### config.mk
export PLATFORM = asap7
export DESIGN_NAME = saph_pixel_unpack
export DESIGN_NICKNAME = d
export VERILOG_FILES = /design/src/rtl/saph_types.sv /design/src/rtl/saph_chan_expand.sv /design/src/rtl/saph_pixel_unpack.sv
export SDC_FILE = /design/constraint.sdc
export NUM_CORES = 1
export LEC_CHECK = 0
export BUFFER_PORTS_ARGS = -buffer_cell BUFx4_ASAP7_75t_R
export CAP_MARGIN = 15
export CELL_PAD_IN_SITES_DETAIL_PLACEMENT = 0
export CELL_PAD_IN_SITES_GLOBAL_PLACEMENT = 1
export CORE_ASPECT_RATIO = 1.25
export CORE_MARGIN = 1
export CORE_UTILIZATION = 30
export CORNER = TC
export DETAILED_ROUTE_END_ITERATION = 16
export GPL_TIMING_DRIVEN = 0
export PLACE_DENSITY_LB_ADDON = 0.1
export SYNTH_ARGS = -nofsm -noshare
export SYNTH_HDL_FRONTEND = slang
export SYNTH_SLANG_ARGS = --single-unit
### constraint.sdc
# times in ps, capacitances in fF
create_clock -name clk -period 2260 [get_ports clk]
set_clock_uncertainty 5 [all_clocks]
set_input_delay 678 -clock clk [delete_from_list [all_inputs] [get_ports clk]]
set_output_delay 678 -clock clk [all_outputs]
set_load 5 [all_outputs]
### src/rtl/saph_types.sv
// Shared pixel, colour and format-descriptor types for the saph render path.
package saph_types;

    localparam int unsigned SAPH_WORD_W = 32;
    localparam int unsigned SAPH_OFS_W  = 6;

    localparam logic [3:0]  SAPH_PIXTYPE_RGB  = 4'd0;
    localparam logic [3:0]  SAPH_PIXTYPE_ARGB = 4'd1;
    localparam logic [3:0]  SAPH_PIXTYPE_GREY = 4'd2;
    localparam logic [31:0] SAPH_ERROR_COLOR  = 32'hFFFF00FF;

    typedef struct packed {
        logic [4:0] pos;
        logic [2:0] width;
    } chfmt;

    typedef struct packed {
        logic [3:0] pixtype;
        logic [4:0] size;
        chfmt       a;
        chfmt       r;
        chfmt       g;
        chfmt       b;
    } pixfmt;

    typedef struct packed {
        logic [7:0] a;
        logic [7:0] r;
        logic [7:0] g;
        logic [7:0] b;
    } color;

    // Mask keeping the low p bits of a word, p in 1..32.
    function automatic logic [SAPH_WORD_W-1:0] saph_low_mask(input logic [SAPH_OFS_W-1:0] p);
        logic [SAPH_WORD_W:0] m;
        m = ((SAPH_WORD_W+1)'(1) << p) - (SAPH_WORD_W+1)'(1);
        return m[SAPH_WORD_W-1:0];
    endfunction

endpackage

### src/rtl/saph_chan_expand.sv
// Extracts one channel field from a pixel and widens it to 8 bits by MSB-first replication.
module saph_chan_expand
    import saph_types::*;
(
    input  logic [SAPH_WORD_W-1:0] i_pixel,
    input  chfmt                   i_chfmt,
    output logic [7:0]             o_chan_c
);

    logic [7:0] w_field;
    logic [2:0] w_idx;

    // Positions past bit 31 shift in zeros; replication cycles through the field MSB-first.
    always_comb begin
        w_field  = 8'(i_pixel >> i_chfmt.pos);
        o_chan_c = '0;
        w_idx    = i_chfmt.width;
        for (int i = 7; i >= 0; i--) begin
            o_chan_c[i] = w_field[w_idx];
            w_idx       = (w_idx == 3'd0) ? i_chfmt.width : w_idx - 3'd1;
        end
    end

endmodule

### src/rtl/saph_pixel_unpack.sv
// Unpacks 32-bit memory words into ARGB8888 pixels using a runtime pixfmt descriptor.
// Build option SAPH_PIXEL_UNPACK_OUTREG_EN adds a flop-driven skid output stage (latency 3).
module saph_pixel_unpack
    import saph_types::*;
(
    input  logic                   clk,
    input  logic                   rst,
    input  logic                   clear,
    input  pixfmt                  fmt,
    input  logic                   in_valid,
    output logic                   in_ready,
    input  logic [SAPH_WORD_W-1:0] in_word,
    input  logic                   in_last,
    output logic                   out_valid,
    input  logic                   out_ready,
    output color                   out_color,
    output logic                   out_last
);

    localparam logic [0:0] ST_EMPTY = 1'b0;
    localparam logic [0:0] ST_HOLD  = 1'b1;

    logic [0:0]             r_state, w_state_nxt;
    logic [SAPH_WORD_W-1:0] r_word,  w_word_nxt;
    pixfmt                  r_fmt,   w_fmt_nxt;
    logic                   r_last,  w_last_nxt;
    logic [SAPH_OFS_W-1:0]  r_ofs,   w_ofs_nxt;

    logic [SAPH_OFS_W-1:0]  w_psize;
    logic [SAPH_OFS_W:0]    w_end2;
    logic                   w_final;
    logic                   w_adv;
    logic                   w_in_xfer;
    logic                   w_dn_ready;
    logic                   w_load_ok;
    logic [SAPH_WORD_W-1:0] w_pixel;
    logic [7:0]             w_ch_a, w_ch_r, w_ch_g, w_ch_b;
    color                   w_color;

    logic                   r_p_valid;
    color                   r_p_color;
    logic                   r_p_last;

    // Word finishes when another whole pixel would not fit after the current one.
    always_comb begin
        w_psize   = SAPH_OFS_W'(r_fmt.size) + SAPH_OFS_W'(1);
        w_end2    = (SAPH_OFS_W+1)'(r_ofs) + (SAPH_OFS_W+1)'(w_psize) + (SAPH_OFS_W+1)'(w_psize);
        w_final   = w_end2 > (SAPH_OFS_W+1)'(SAPH_WORD_W);
        w_load_ok = !r_p_valid || w_dn_ready;
        w_adv     = (r_state == ST_HOLD) && w_load_ok;
        in_ready  = !rst && !clear && ((r_state == ST_EMPTY) || (w_adv && w_final));
        w_in_xfer = in_valid && in_ready;
        w_pixel   = (r_word >> r_ofs) & saph_low_mask(w_psize);
    end

    always_ff @(posedge clk or posedge rst) begin
        if (rst) begin
            r_state <= ST_EMPTY;
            r_word  <= '0;
            r_fmt   <= '0;
            r_last  <= 1'b0;
            r_ofs   <= '0;
        end else begin
            r_state <= w_state_nxt;
            r_word  <= w_word_nxt;
            r_fmt   <= w_fmt_nxt;
            r_last  <= w_last_nxt;
            r_ofs   <= w_ofs_nxt;
        end
    end

    always_comb begin
        w_state_nxt = r_state;
        w_word_nxt  = r_word;
        w_fmt_nxt   = r_fmt;
        w_last_nxt  = r_last;
        w_ofs_nxt   = r_ofs;
        if (clear) begin
            w_state_nxt = ST_EMPTY;
            w_ofs_nxt   = '0;
        end else if (w_in_xfer) begin
            w_state_nxt = ST_HOLD;
            w_word_nxt  = in_word;
            w_fmt_nxt   = fmt;
            w_last_nxt  = in_last;
            w_ofs_nxt   = '0;
        end else begin
            case (r_state)
                ST_HOLD: begin
                    if (w_adv) begin
                        if (w_final) begin
                            w_state_nxt = ST_EMPTY;
                            w_ofs_nxt   = '0;
                        end else begin
                            w_ofs_nxt = r_ofs + w_psize;
                        end
                    end
                end
                default: begin
                    w_state_nxt = ST_EMPTY;
                end
            endcase
        end
    end

    saph_chan_expand u_exp_a (.i_pixel(w_pixel), .i_chfmt(r_fmt.a), .o_chan_c(w_ch_a));
    saph_chan_expand u_exp_r (.i_pixel(w_pixel), .i_chfmt(r_fmt.r), .o_chan_c(w_ch_r));
    saph_chan_expand u_exp_g (.i_pixel(w_pixel), .i_chfmt(r_fmt.g), .o_chan_c(w_ch_g));
    saph_chan_expand u_exp_b (.i_pixel(w_pixel), .i_chfmt(r_fmt.b), .o_chan_c(w_ch_b));

    // Unknown categories render as error magenta so bad descriptors are visible on screen.
    always_comb begin
        w_color = SAPH_ERROR_COLOR;
        case (r_fmt.pixtype)
            SAPH_PIXTYPE_RGB:  w_color = {8'hFF, w_ch_r, w_ch_g, w_ch_b};
            SAPH_PIXTYPE_ARGB: w_color = {w_ch_a, w_ch_r, w_ch_g, w_ch_b};
            SAPH_PIXTYPE_GREY: w_color = {8'hFF, w_ch_r, w_ch_r, w_ch_r};
            default:           w_color = SAPH_ERROR_COLOR;
        endcase
    end

    always_ff @(posedge clk or posedge rst) begin
        if (rst) begin
            r_p_valid <= 1'b0;
            r_p_color <= '0;
            r_p_last  <= 1'b0;
        end else if (clear) begin
            r_p_valid <= 1'b0;
            r_p_last  <= 1'b0;
        end else if (w_load_ok) begin
            r_p_valid <= w_adv;
            if (w_adv) begin
                r_p_color <= w_color;
                r_p_last  <= r_last && w_final;
            end
        end
    end

`ifdef SAPH_PIXEL_UNPACK_OUTREG_EN
    logic r_o_valid;
    color r_o_color;
    logic r_o_last;
    logic r_sk_valid;
    color r_sk_color;
    logic r_sk_last;
    logic w_o_free;

    assign w_dn_ready = !r_sk_valid;
    assign w_o_free   = !r_o_valid || out_ready;

    // Skid slot catches the one pixel in flight when the consumer stalls.
    always_ff @(posedge clk or posedge rst) begin
        if (rst) begin
            r_o_valid  <= 1'b0;
            r_o_color  <= '0;
            r_o_last   <= 1'b0;
            r_sk_valid <= 1'b0;
            r_sk_color <= '0;
            r_sk_last  <= 1'b0;
        end else if (clear) begin
            r_o_valid  <= 1'b0;
            r_o_last   <= 1'b0;
            r_sk_valid <= 1'b0;
        end else if (w_o_free) begin
            if (r_sk_valid) begin
                r_o_valid  <= 1'b1;
                r_o_color  <= r_sk_color;
                r_o_last   <= r_sk_last;
                r_sk_valid <= 1'b0;
            end else begin
                r_o_valid <= r_p_valid;
                if (r_p_valid) begin
                    r_o_color <= r_p_color;
                    r_o_last  <= r_p_last;
                end
            end
        end else if (r_p_valid && !r_sk_valid) begin
            r_sk_valid <= 1'b1;
            r_sk_color <= r_p_color;
            r_sk_last  <= r_p_last;
        end
    end

    assign out_valid = r_o_valid;
    assign out_color = r_o_color;
    assign out_last  = r_o_last;
`else
    assign w_dn_ready = out_ready;
    assign out_valid  = r_p_valid;
    assign out_color  = r_p_color;
    assign out_last   = r_p_last;
`endif

endmodule

==> summary.md, run 1 <==
| Metric | Value |
|---|---|
| Final-stage net count | `2,572` |
| Pins Over Slew Limit | `0` |
| Post-synth top area share | `16.6%` |
| Setup slack after layout | `527 ps` |
| Avg Synthesized Cell Area | `0.116 um2` |
| Vias in the first global route | `22,400` |
| M3 wire len | `6130 um` |
| Simple-gate share of the synthesized area | `27.6%` |
| DRT Wirelength | `12,000 um` |
| Vias | `26,800` |
| GPL Wtd Cong | `0.675` |
| Startpoint Class | `primary input` |
| Starting Density | `30.3%` |
| CTS Sinks | `114` |
| CTS Buf Count | `17` |
| Fin crit share | `76.7%` |
| Outcome | `finished clean` |
| DP Worst Slack | `543 ps` |
| Largest net degree at the start of global routing | `49` |
| FF+latch count, synth | `114` |
| Total track usage | `14.1%` |
| Placed Area | `286 um2` |
| Sequential cell area | `43.2 um2` |
| RSZ-0062 raised after global routing | `no` |
| M2 WL | `4240 um` |
| YS warnings | `1` |
| Number of fill cells | `4,487` |
| Area leader, netlist | `DFFASRHQNx1` |
| Syn Inst Count | `2,241` |
| Drt first pass iters | `5` |
| Final ANT Viol Nets | `0` |
| Die Area | `988 um2` |
| M4 routed WL | `1080 um` |
| Row Count | `121` |
| Die W | `28.3 um` |
| Compound-Gate Fraction of Synth Area | `46.3%` |
| Largest family of logic cells by synthesized area | `compound AO/OA/AOI/OAI gates` |
| Max Root-Sink Buffers | `2` |
| Final HPWL DP | `9450 um` |
| Routed WL per cell | `4.30 um` |
| Number of DRC markers in iteration 0 | `862` |
| Fraction of layout cells with a size suffix above 1 | `45.7%` |
| Tmin final | `1733 ps` |
| Cts hold-fix bufs | `0` |
| Synth area leaders | `DFFASRHQNx1 (17%), OA21x2 (8.6%), OA211x2 (6.8%)` |
| Setup tns final | `0 ps` |
| Sequential area share after synthesis | `16.6%` |
| Power Total | `590 uW` |
| Ys async rst share | `100%` |
| Cell area after layout | `293 um2` |
| Clk slew on worst S/H paths | `14 ps` |
| Worst EP arrival | `1050 ps` |
| Root Buffer | `BUFx8` |
| P&R area growth vs syn | `13.0%` |
| Buffers on Ports | `113` |
| H-tree depth | `4` |
| Die H | `34.9 um` |
| Adder-cell area share of the yosys netlist | `0.444%` |
| Num ports | `114` |
| Max-Cap Viols | `0` |
| Commonest non-fill, non-tap cells in the layout | `OA21x2 (219), AO21x1 (198), AND2x2 (184)` |
| DR vias/cell | `9.54` |
| Final setup viols | `0` |
| Leak Pwr | `240 nW` |
| Drt drc | `0` |
| N_diodes | `0` |
| Top FF cell, synth | `DFFASRHQNx1` |
| Mapped cell area | `260 um2` |
| Cell variety after synth | `50` |
| Core area | `857 um2` |
| Core Util, Final | `34.2%` |
| Final Hold Viols | `0` |
| CP Class | `in -> out` |
| Max IR drop VDD | `0.000699 V` |
| Worst min path class | `reg -> reg` |
| First-pass GRT wire length | `16,300 um` |
| CTS tree | `built` |
| Postcts setup bufs | `0` |
| Multi-input gate area | `194 um2` |
| GR Overflow Total | `0` |
| CP Capture Type | `primary output` |
| Slew @ Worst Pin | `133 ps` |
| CP Max Fanout | `48` |
| Pwr dens | `2010 nW/um2` |
| Max Fclk | `577 MHz` |
| Xor/xnor share of the synthesized area | `0.371%` |
| Rel. slew slack | `58.3%` |
| Most common cell after layout, fill and taps aside | `OA21x2` |
| Worst-skew pair later-pin latency | `89 ps` |
| Resized Gates After CTS | `0` |
| Worst path required time | `1577 ps` |
[path summary, 6_finish.rpt]
path / from / endpoint / slack (ps) / depth (start not counted)
min in group asynchronous: rst / r_fmt[30]$_DFFE_PP0P_ / 605 / 2
hold / removal: out_color[4]$_DFFE_PP0P_ / out_color[4]$_DFFE_PP0P_ / 53 / 1
setup reg to reg: r_ofs[2]$_DFFE_PP0P_ / r_fmt[26]$_DFFE_PP0P_ / 1557 / 16
setup / recovery: rst / in_ready / 527 / 8
max in group asynchronous: rst / out_color[6]$_DFFE_PP0P_ / 1534 / 3
hold reg to reg: out_color[4]$_DFFE_PP0P_ / out_color[4]$_DFFE_PP0P_ / 53 / 1
[sequential cells by signal, indices dropped and copies added, names as in the netlist]
signal / cells
r_fmt: 41
r_last: 1
r_word: 32
out_last: 1
r_ofs: 5
out_color: 32
out_valid: 1
r_state: 1
[area by class of cell]
type / count / share of cell area, %
clock buffers: 20 / 2.02
clock inverters: 12 / 0.532
plain buffers: 208 / 5.53
well taps: 303 / 3.01
tie cells: 114 / 1.70
inverters: 140 / 2.12
repair buffers: 115 / 4.23
flip-flops and latches: 114 / 14.7
multi-input cells: 1778 / 66.1
[critical path: stages]
cell,delay (ps)
BUFx4,24
INVx4,29
BUFx24,42
AND3x1,39
BUFx2,31
BUFx2,51
BUFx2,55
BUFx4,46
[cell usage after synthesis, drive strengths merged (4+ instances only)]
| cell | n |
|---|---|
| AND2 | 184 |
| AND3 | 172 |
| AND4 | 38 |
| AND5 | 8 |
| AO21 | 199 |
| AO211 | 17 |
| AO22 | 47 |
| AO221 | 80 |
| AO222 | 11 |
| AO31 | 29 |
| AO32 | 74 |
| AO33 | 4 |
| AOI21 | 19 |
| AOI22 | 11 |
| BUF | 208 |
| DFFASRHQN | 114 |
| FA | 5 |
| INV | 140 |
| NAND2 | 111 |
| NAND3 | 6 |
| NOR2 | 48 |
| NOR3 | 5 |
| OA21 | 219 |
| OA211 | 152 |
| OA22 | 45 |
| OA221 | 5 |
| OA222 | 9 |
| OA31 | 31 |
| OA33 | 6 |
| OAI21 | 11 |
| OR2 | 61 |
| OR3 | 119 |
| OR4 | 30 |
| OR5 | 10 |
[logic make-up (layout without fill, tap and decap cells)]
family                   after synthesis  count (layout)
AO/OA/AOI/OAI                        974             974
AND/OR/NAND/NOR                      792             792
buffers and inverters                348             495
flip-flops                           114             114
adder cells (fa/ha/maj)                6               6
XOR/XNOR                               6               6
other                                  1             114
[metal layers]
metal  vias up  global-route usage, %  share of wire (%)
M7           -                 0.0559              0.083
M6           8                 0.0501              0.083
M5          17                   4.78                4.8
M4         349                   3.46                9.0
M3        2123                   30.4                 51
M2       15300                   29.6                 35
M1        8970                      -                  -
[power breakdown]
group          switching, mW  total (mW)  internal (mW)
clock                 0.0364      0.0948         0.0584
sequential           0.00932      0.0767         0.0674
combinational          0.231       0.418          0.186
[through the flow]
step,cells,hold slack [ps]
after floorplan,2354,50.2
after global placement,2770,52.7
after detailed placement,2772,54.9
after CTS,2804,54.6
after global routing,2804,56.7
final,2804,53.3
Note: power is estimated with default switching activity, not from simulation.
==> inputs of run 2 (changes only) <==
--- a/config.mk
+++ b/config.mk
@@ -5,6 +5,7 @@
 export SDC_FILE = /design/constraint.sdc
 export NUM_CORES = 1
 export LEC_CHECK = 0
+export ABC_AREA = 1
 export BUFFER_PORTS_ARGS = -buffer_cell BUFx4_ASAP7_75t_R
 export CAP_MARGIN = 15
 export CELL_PAD_IN_SITES_DETAIL_PLACEMENT = 0
==> constraint.sdc (replaced) <==
# times in ps, capacitances in fF
create_clock -name clk -period 1790 [get_ports clk]
set_clock_uncertainty 5 [all_clocks]
set_input_delay 537 -clock clk [delete_from_list [all_inputs] [get_ports clk]]
set_output_delay 537 -clock clk [all_outputs]
set_load 5 [all_outputs]
==> run 2 against run 1 <==
Cell area is 10% higher. Via count is 8.0% lower. Die area is 11% higher. Critical path type unchanged. Total power is 82% higher. Clock power is 26% higher.
==> summary.md, run 2 <==
| Metric | Value |
|---|---|
| Outcome | `finished clean` |
| Vias in the first global route | `22,400 (-0.049%)` |
| GPL Wtd Cong | `0.612 (-9.3%)` |
| Syn Inst Count | `2,672 (+19%)` |
| Worst min path class | `reg -> reg` |
| Crit path max-delay family | `buffers and inverters` |
| Root Buffer | `BUFx8` |
| Row Count | `128 (+5.8%)` |
| Count leader, synth | `AOI21x1` |
| First-pass GRT wire length | `14,600 um (-10%)` |
| Buffers on Ports | `113 (unchanged)` |
| M3 wire len | `5640 um (-8.1%)` |
| Sequential cell area | `43.2 um2 (unchanged)` |
| DR vias/cell | `7.57 (-21%)` |
| CP max stage cell | `BUFx2` |
| Num ports | `114 (unchanged)` |
| Cell variety after synth | `45 (-10%)` |
| Hold Path Stages | `1 (unchanged)` |
| Post-synth top cells | `AOI21x1 (445), OAI21x1 (436), NOR2x1 (332)` |
| Final Hold Viols | `0 (unchanged)` |
| Total track usage | `11.2% (-2.9 points)` |
| N_diodes | `0 (unchanged)` |
| Drt first pass iters | `4 (-1)` |
| Die Area | `1090 um2 (+11%)` |
| Clk slew on worst S/H paths | `12 ps (-2 ps)` |
| Largest net degree at the start of global routing | `44 (-10%)` |
| Worst path required time | `1248 ps (-329 ps)` |
| R2r startpoint | `r_ofs[1]$_DFFE_PP0P_` |
| Number of fill cells | `5,004 (+12%)` |
| Routed WL per cell | `3.13 um (-27%)` |
| Rel. slew slack | `46.3% (-12 points)` |
| Pwr dens | `3330 nW/um2 (+66%)` |
| YS warnings | `1 (unchanged)` |
| Max Fclk | `721 MHz` |
| Final hold slack | `54.4 ps (+1.12 ps)` |
| Final-stage net count | `3,003 (+17%)` |
| DRT Wirelength | `10,200 um (-15%)` |
| Vias | `24,600 (-8.0%)` |
| Pins Over Slew Limit | `0 (unchanged)` |
| Fin crit share | `77.5%` |
| Fraction of layout cells with a size suffix above 1 | `17.8% (-28 points)` |
| Final ANT Viol Nets | `0 (unchanged)` |
| P&R area growth vs syn | `11.7%` |
| Max Root-Sink Buffers | `2 (unchanged)` |
| CTS Buf Count | `17 (unchanged)` |
| Area leader, netlist | `AOI21x1` |
| CTS Sinks | `114 (unchanged)` |
| Drt drc | `0 (unchanged)` |
| Avg Synthesized Cell Area | `0.108 um2 (-6.7%)` |
| Path depth of the worst reg2reg path | `20 (+4)` |
| Startpoint Class | `primary input` |
| Multi-input gate area | `219 um2 (+13%)` |
| Top FF cell, synth | `DFFASRHQNx1` |
| Worst EP arrival | `845 ps (-205 ps)` |
| Slew @ Worst Pin | `172 ps (+38.6 ps)` |
| CP Max Fanout | `10 (-79%)` |
| Biggest register | `r_fmt` |
| Final HPWL DP | `8380 um (-11%)` |
| Starting Density | `30.2% (-0.11 points)` |
| Postcts setup bufs | `0 (unchanged)` |
| Flop2flop setup slack | `1103 ps (-454 ps)` |
| Tmin final | `1387 ps` |
| Ys async rst share | `100% (unchanged)` |
| Max reg flops | `41 (unchanged)` |
| Max IR drop VDD | `0.00122 V (+74%)` |
| Setup slack after layout | `403 ps (-124 ps)` |
| Die H | `36.7 um (+5.2%)` |
| CP peak stage delay | `56 ps (about the same)` |
| FF-to-FF End | `r_ofs[1]$_DFFE_PP0P_` |
| DP Worst Slack | `398 ps (-145 ps)` |
| Worst path bufs/invs | `4 (-3)` |
| Final setup viols | `0 (unchanged)` |
| Sequential area share after synthesis | `15.0% (-1.7 points)` |
| CP Capture Type | `primary output` |
| Synth area leaders | `AOI21x1 (18%), OAI21x1 (18%), DFFASRHQNx1 (15%)` |
| Post-synth top area share | `18.0% (+1.3 points)` |
| FF+latch count, synth | `114 (unchanged)` |
| Hold_sp | `out_color[26]$_DFFE_PP0P_` |
| Core Util, Final | `33.7% (-0.51 points)` |
| GR Overflow Total | `0 (unchanged)` |
| Leak Pwr | `241 nW (+0.32%)` |
| Max-Cap Viols | `0 (unchanged)` |
| Mapped cell area | `289 um2 (+11%)` |
| Cts hold-fix bufs | `0 (unchanged)` |
| WHS Endpoint | `out_color[26]$_DFFE_PP0P_` |
| Commonest non-fill, non-tap cells in the layout | `AOI21x1 (445), OAI21x1 (436), NOR2x1 (332)` |
| CTS tree | `built` |
| Die W | `29.8 um (+5.1%)` |
| Core area | `957 um2 (+12%)` |
| M4 routed WL | `414 um (-62%)` |
| Setup tns final | `0 ps (unchanged)` |
| Number of DRC markers in iteration 0 | `236 (-73%)` |
| RSZ-0062 raised after global routing | `no` |
| H-tree depth | `4 (unchanged)` |
| CP Class | `in -> out` |
| Resized Gates After CTS | `0 (unchanged)` |
| Worst-skew pair later-pin latency | `88 ps (about the same)` |
| Most common cell after layout, fill and taps aside | `AOI21x1` |
| M2 WL | `3910 um (-7.6%)` |
| Crit path cell chain | `BUFx4 -> NOR2x1 -> NOR2x1 -> AOI21x1 -> NOR3x1 -> BUFx2 -> BUFx2 -> BUFx4` |
[run 2: changes by cell type after synthesis, moves of 80 or more]
cell,previous run,this run
AOI21x1,19,445
OA21x2,219,48
OAI21x1,11,436
NOR2x1,48,332
INVx1,137,249
NAND2x1,111,328
AND2x2,184,90
OA211x2,152,1
AO221x1,80,0
OR3x1,118,26
[run 2: cell type report]
class	instances	share of cell area, %
Buffer	183	4.74
Clock buffer	24	2.01
Clock inverter	7	0.172
Inverter	260	3.62
Multi-Input combinational cell	2114	67.8
Sequential cell	114	13.4
Tap cell	321	2.90
Tie cell	114	1.55
Timing Repair Buffer	115	3.85
[run 2: worst max-delay path by stage]
| stage | start | endpoint | slack [ps] | cells past startpoint |
|---|---|---|---|---|
| after floorplan | out_ready | in_ready | 553 | 6 |
| after global placement | out_ready | in_ready | 400 | 8 |
| after detailed placement | out_ready | in_ready | 398 | 8 |
| after CTS | out_ready | in_ready | 398 | 8 |
| after global routing | out_ready | in_ready | 385 | 8 |
| final | out_ready | in_ready | 403 | 8 |
[run 2: kinds of logic after synthesis]
logic type,after synthesis,synth area share (%)
AO/OA/AOI/OAI,1126,43.7
XOR/XNOR,5,0.278
adder cells (fa/ha/maj),5,0.353
buffers and inverters,443,9.32
flip-flops,114,15.0
other,1,0.0151
AND/OR/NAND/NOR,978,31.3
[run 2: metal layers]
metal	track usage, %	part of all wire, %	vias to the layer above
M1	-	-	9311
M2	24.3	38	14200
M7	0	0	-
M4	1.51	4.1	115
M5	2.21	2.2	2
M6	0	0	2
M3	25.8	55	945
[run 2: metrics by stage]
step	instances	area, um2	power, mW
4_1_cts	3252	323	1.08
5_1_grt	3252	323	1.12
2_1_floorplan	2785	294	0.809
3_5_place_dp	3221	316	0.957
6_report	3252	323	1.08
3_3_place_gp	3219	315	0.955
[run 2: where the power goes]
part | internal (mW) | switching (mW) | leakage (nW)
Clock | 0.0772 | 0.0414 | 10.7
Combinational | 0.273 | 0.584 | 210
Sequential | 0.0873 | 0.0125 | 20.0
==> inputs of run 3 (changes only) <==
--- a/config.mk
+++ b/config.mk
@@ -5,7 +5,7 @@
 export SDC_FILE = /design/constraint.sdc
 export NUM_CORES = 1
 export LEC_CHECK = 0
-export ABC_AREA = 1
+export ABC_AREA = 0
 export BUFFER_PORTS_ARGS = -buffer_cell BUFx4_ASAP7_75t_R
 export CAP_MARGIN = 15
 export CELL_PAD_IN_SITES_DETAIL_PLACEMENT = 0
==> constraint.sdc (replaced) <==
# times in ps, capacitances in fF
create_clock -name clk -period 1150 [get_ports clk]
set_clock_uncertainty 5 [all_clocks]
set_input_delay 345 -clock clk [delete_from_list [all_inputs] [get_ports clk]]
set_output_delay 345 -clock clk [all_outputs]
set_load 5 [all_outputs]
==> run 3 against run 2 <==
Register-to-register slack worse by 650 ps. Non-clock buffer count increased by 25. Total power up 7.6%. Critical path depth rose by 7. First-iteration DRC count grew to 3.8 times the previous value. Largest power group unchanged.
==> summary.md, run 3 (same netlist as run 1, synthesis figures left out) <==
| Metric | Value |
|---|---|
| RSZ-0062 raised after global routing | `no` |
| P&R area growth vs syn | `13.0%` |
| Resized Gates After CTS | `0 (unchanged)` |
| Total track usage | `14.1% (+2.8 points)` |
| Die Area | `988 um2 (-9.5%)` |
| Row Count | `121 (-5.5%)` |
| Max IR drop VDD | `0.00171 V (+40%)` |
| Worst min path class | `reg -> reg` |
| Seq pwr share | `13.0% (+3.7 points)` |
| Root Buffer | `BUFx8` |
| Final-stage net count | `2,572 (-14%)` |
| Core area | `857 um2 (-10%)` |
| DR vias/cell | `9.45 (+25%)` |
| Worst EP arrival | `731 ps (-114 ps)` |
| Num ports | `114 (unchanged)` |
| Worst-skew pair later-pin latency | `86 ps (-2 ps)` |
| CTS Sinks | `114 (unchanged)` |
| Max reg flops | `41 (unchanged)` |
| Slew @ Worst Pin | `135 ps (-36.4 ps)` |
| Final Hold Viols | `0 (unchanged)` |
| Largest net degree at the start of global routing | `49 (+11%)` |
| Biggest register | `r_fmt` |
| Hold Path Stages | `1 (unchanged)` |
| Postcts setup bufs | `0 (unchanged)` |
| Path depth of the worst reg2reg path | `16 (-20%)` |
| DRT Wirelength | `12,000 um (+18%)` |
| Most common cell after layout, fill and taps aside | `OA21x2` |
| Vias in the first global route | `22,500 (+0.45%)` |
| N_diodes | `0 (unchanged)` |
| Buffers on Ports | `113 (unchanged)` |
| R2r startpoint | `r_ofs[2]$_DFFE_PP0P_` |
| Number of instances in the placed design | `2,772 (-14%)` |
| GPL Wtd Cong | `0.676 (+10%)` |
| Number of DRC markers in iteration 0 | `885 (+280%)` |
| Worst path required time | `800 ps (-448 ps)` |
| H-tree depth | `4 (unchanged)` |
| Switching share of power | `47.0% (-12 points)` |
| CP Max Fanout | `10 (unchanged)` |
| Psw | `544 uW (-15%)` |
| Clk slew on worst S/H paths | `13 ps (about the same)` |
| Leak Pwr | `240 nW (-0.33%)` |
| Power Total | `1.16 mW (+7.6%)` |
| Hold_sp | `out_color[4]$_DFFE_PP0P_` |
| Placed Area | `286 um2 (-9.4%)` |
| Pwr dens | `3940 nW/um2 (+18%)` |
| Core Util, Final | `34.2% (+0.51 points)` |
| Routed WL per cell | `4.28 um (+36%)` |
| Cts hold-fix bufs | `0 (unchanged)` |
| Clk pwr share | `16.1% (+5.1 points)` |
| Die H | `34.9 um (-4.9%)` |
| CTS Buf Count | `17 (unchanged)` |
| Drt first pass iters | `5 (+1)` |
| Starting Density | `30.3% (+0.11 points)` |
| Cell internal pwr | `613 uW (+40%)` |
| Cell area after layout | `293 um2 (-9.1%)` |
| WHS Endpoint | `out_color[4]$_DFFE_PP0P_` |
| Final cell count without fillers | `2,804 (-14%)` |
| Pins Over Slew Limit | `0 (unchanged)` |
| Startpoint Class | `flip-flop` |
| CP Capture Type | `primary output` |
| Commonest non-fill, non-tap cells in the layout | `OA21x2 (219), AO21x1 (198), AND2x2 (184)` |
| Flop2flop setup slack | `454 ps (-649 ps)` |
| CP Class | `reg -> out` |
| Final ANT Viol Nets | `0 (unchanged)` |
| GR Overflow Total | `0 (unchanged)` |
| First-pass GRT wire length | `16,300 um (+11%)` |
| Tmin final | `1081 ps` |
| Final HPWL DP | `9420 um (+12%)` |
| Die W | `28.3 um (-4.8%)` |
| Outcome | `finished clean` |
| Vias | `26,500 (+7.6%)` |
| Final setup viols | `0 (unchanged)` |
| Comb power frac | `70.9% (-8.8 points)` |
| FF-to-FF End | `r_fmt[31]$_DFFE_PP0P_` |
| Max Fclk | `925 MHz` |
| Max Root-Sink Buffers | `2 (unchanged)` |
| Drt drc | `0 (unchanged)` |
| Max-Cap Viols | `0 (unchanged)` |
| Fin crit share | `94.0%` |
| Final hold slack | `53.2 ps (-1.16 ps)` |
| Fraction of layout cells with a size suffix above 1 | `45.7% (+28 points)` |
| Rel. slew slack | `57.7% (+11 points)` |
| CTS tree | `built` |
-- run 3: cell type report --
type | instances | area (um2)
Multi-Input combinational cell | 1778 | 194
Sequential cell | 114 | 43.2
Tie cell | 114 | 4.99
Timing Repair Buffer | 115 | 12.4
Inverter | 140 | 6.21
Tap cell | 303 | 8.84
Clock buffer | 20 | 5.89
Buffer | 208 | 16.2
Clock inverter | 12 | 1.57
Fill cell | 4490 | 564
-- run 3: stage by stage --
stage,setup WS (ps),setup TNS [ps]
2_1_floorplan,127,0
3_3_place_gp,-87.0,-87.0
3_5_place_dp,98.9,0
4_1_cts,55.2,0
5_1_grt,40.6,0
6_report,68.8,0
-- run 3: per-layer routing --
layer,routed length [um],up-vias,global-route usage [%]
M6,13,4,0.00627
M5,610,16,4.85
M2,4210,15000,29.7
M4,1050,365,3.13
M7,16,-,0.173
M1,-,8970,-
M3,6090,2125,30.3
-- run 3: critical path, cell delays in order, from the launching register on --
cell	delay, ps
DFFASRHQNx1	69
BUFx2	40
BUFx2	42
BUFx2	46
AO21x1	29
AO221x1	32
FAx1	29
FAx1	58
AND5x1	47
AOI21x1	19
AO21x1	31
AND3x1	20
BUFx2	29
BUFx2	46
BUFx2	50
BUFx4	46
-- run 3: how the worst max path moves through the flow --
| stage | start | to | depth (start not counted) |
|---|---|---|---|
| 2_1_floorplan | rst | in_ready | 5 |
| 3_3_place_gp | rst | in_ready | 7 |
| 3_5_place_dp | rst | in_ready | 8 |
| 4_1_cts | r_ofs[2]$_DFFE_PP0P_ | in_ready | 15 |
| 5_1_grt | r_ofs[2]$_DFFE_PP0P_ | in_ready | 15 |
| 6_report | r_ofs[2]$_DFFE_PP0P_ | in_ready | 15 |
-- run 3: power by group through the flow --
| stage | combinational, mW | clock [mW] | sequential [mW] |
|---|---|---|---|
| after floorplan | 0.640 | 0 | 0.149 |
| after global placement | 0.802 | 0 | 0.153 |
| after detailed placement | 0.802 | 0 | 0.153 |
| after CTS | 0.804 | 0.190 | 0.151 |
| after global routing | 0.837 | 0.194 | 0.152 |
| final | 0.820 | 0.186 | 0.151 |
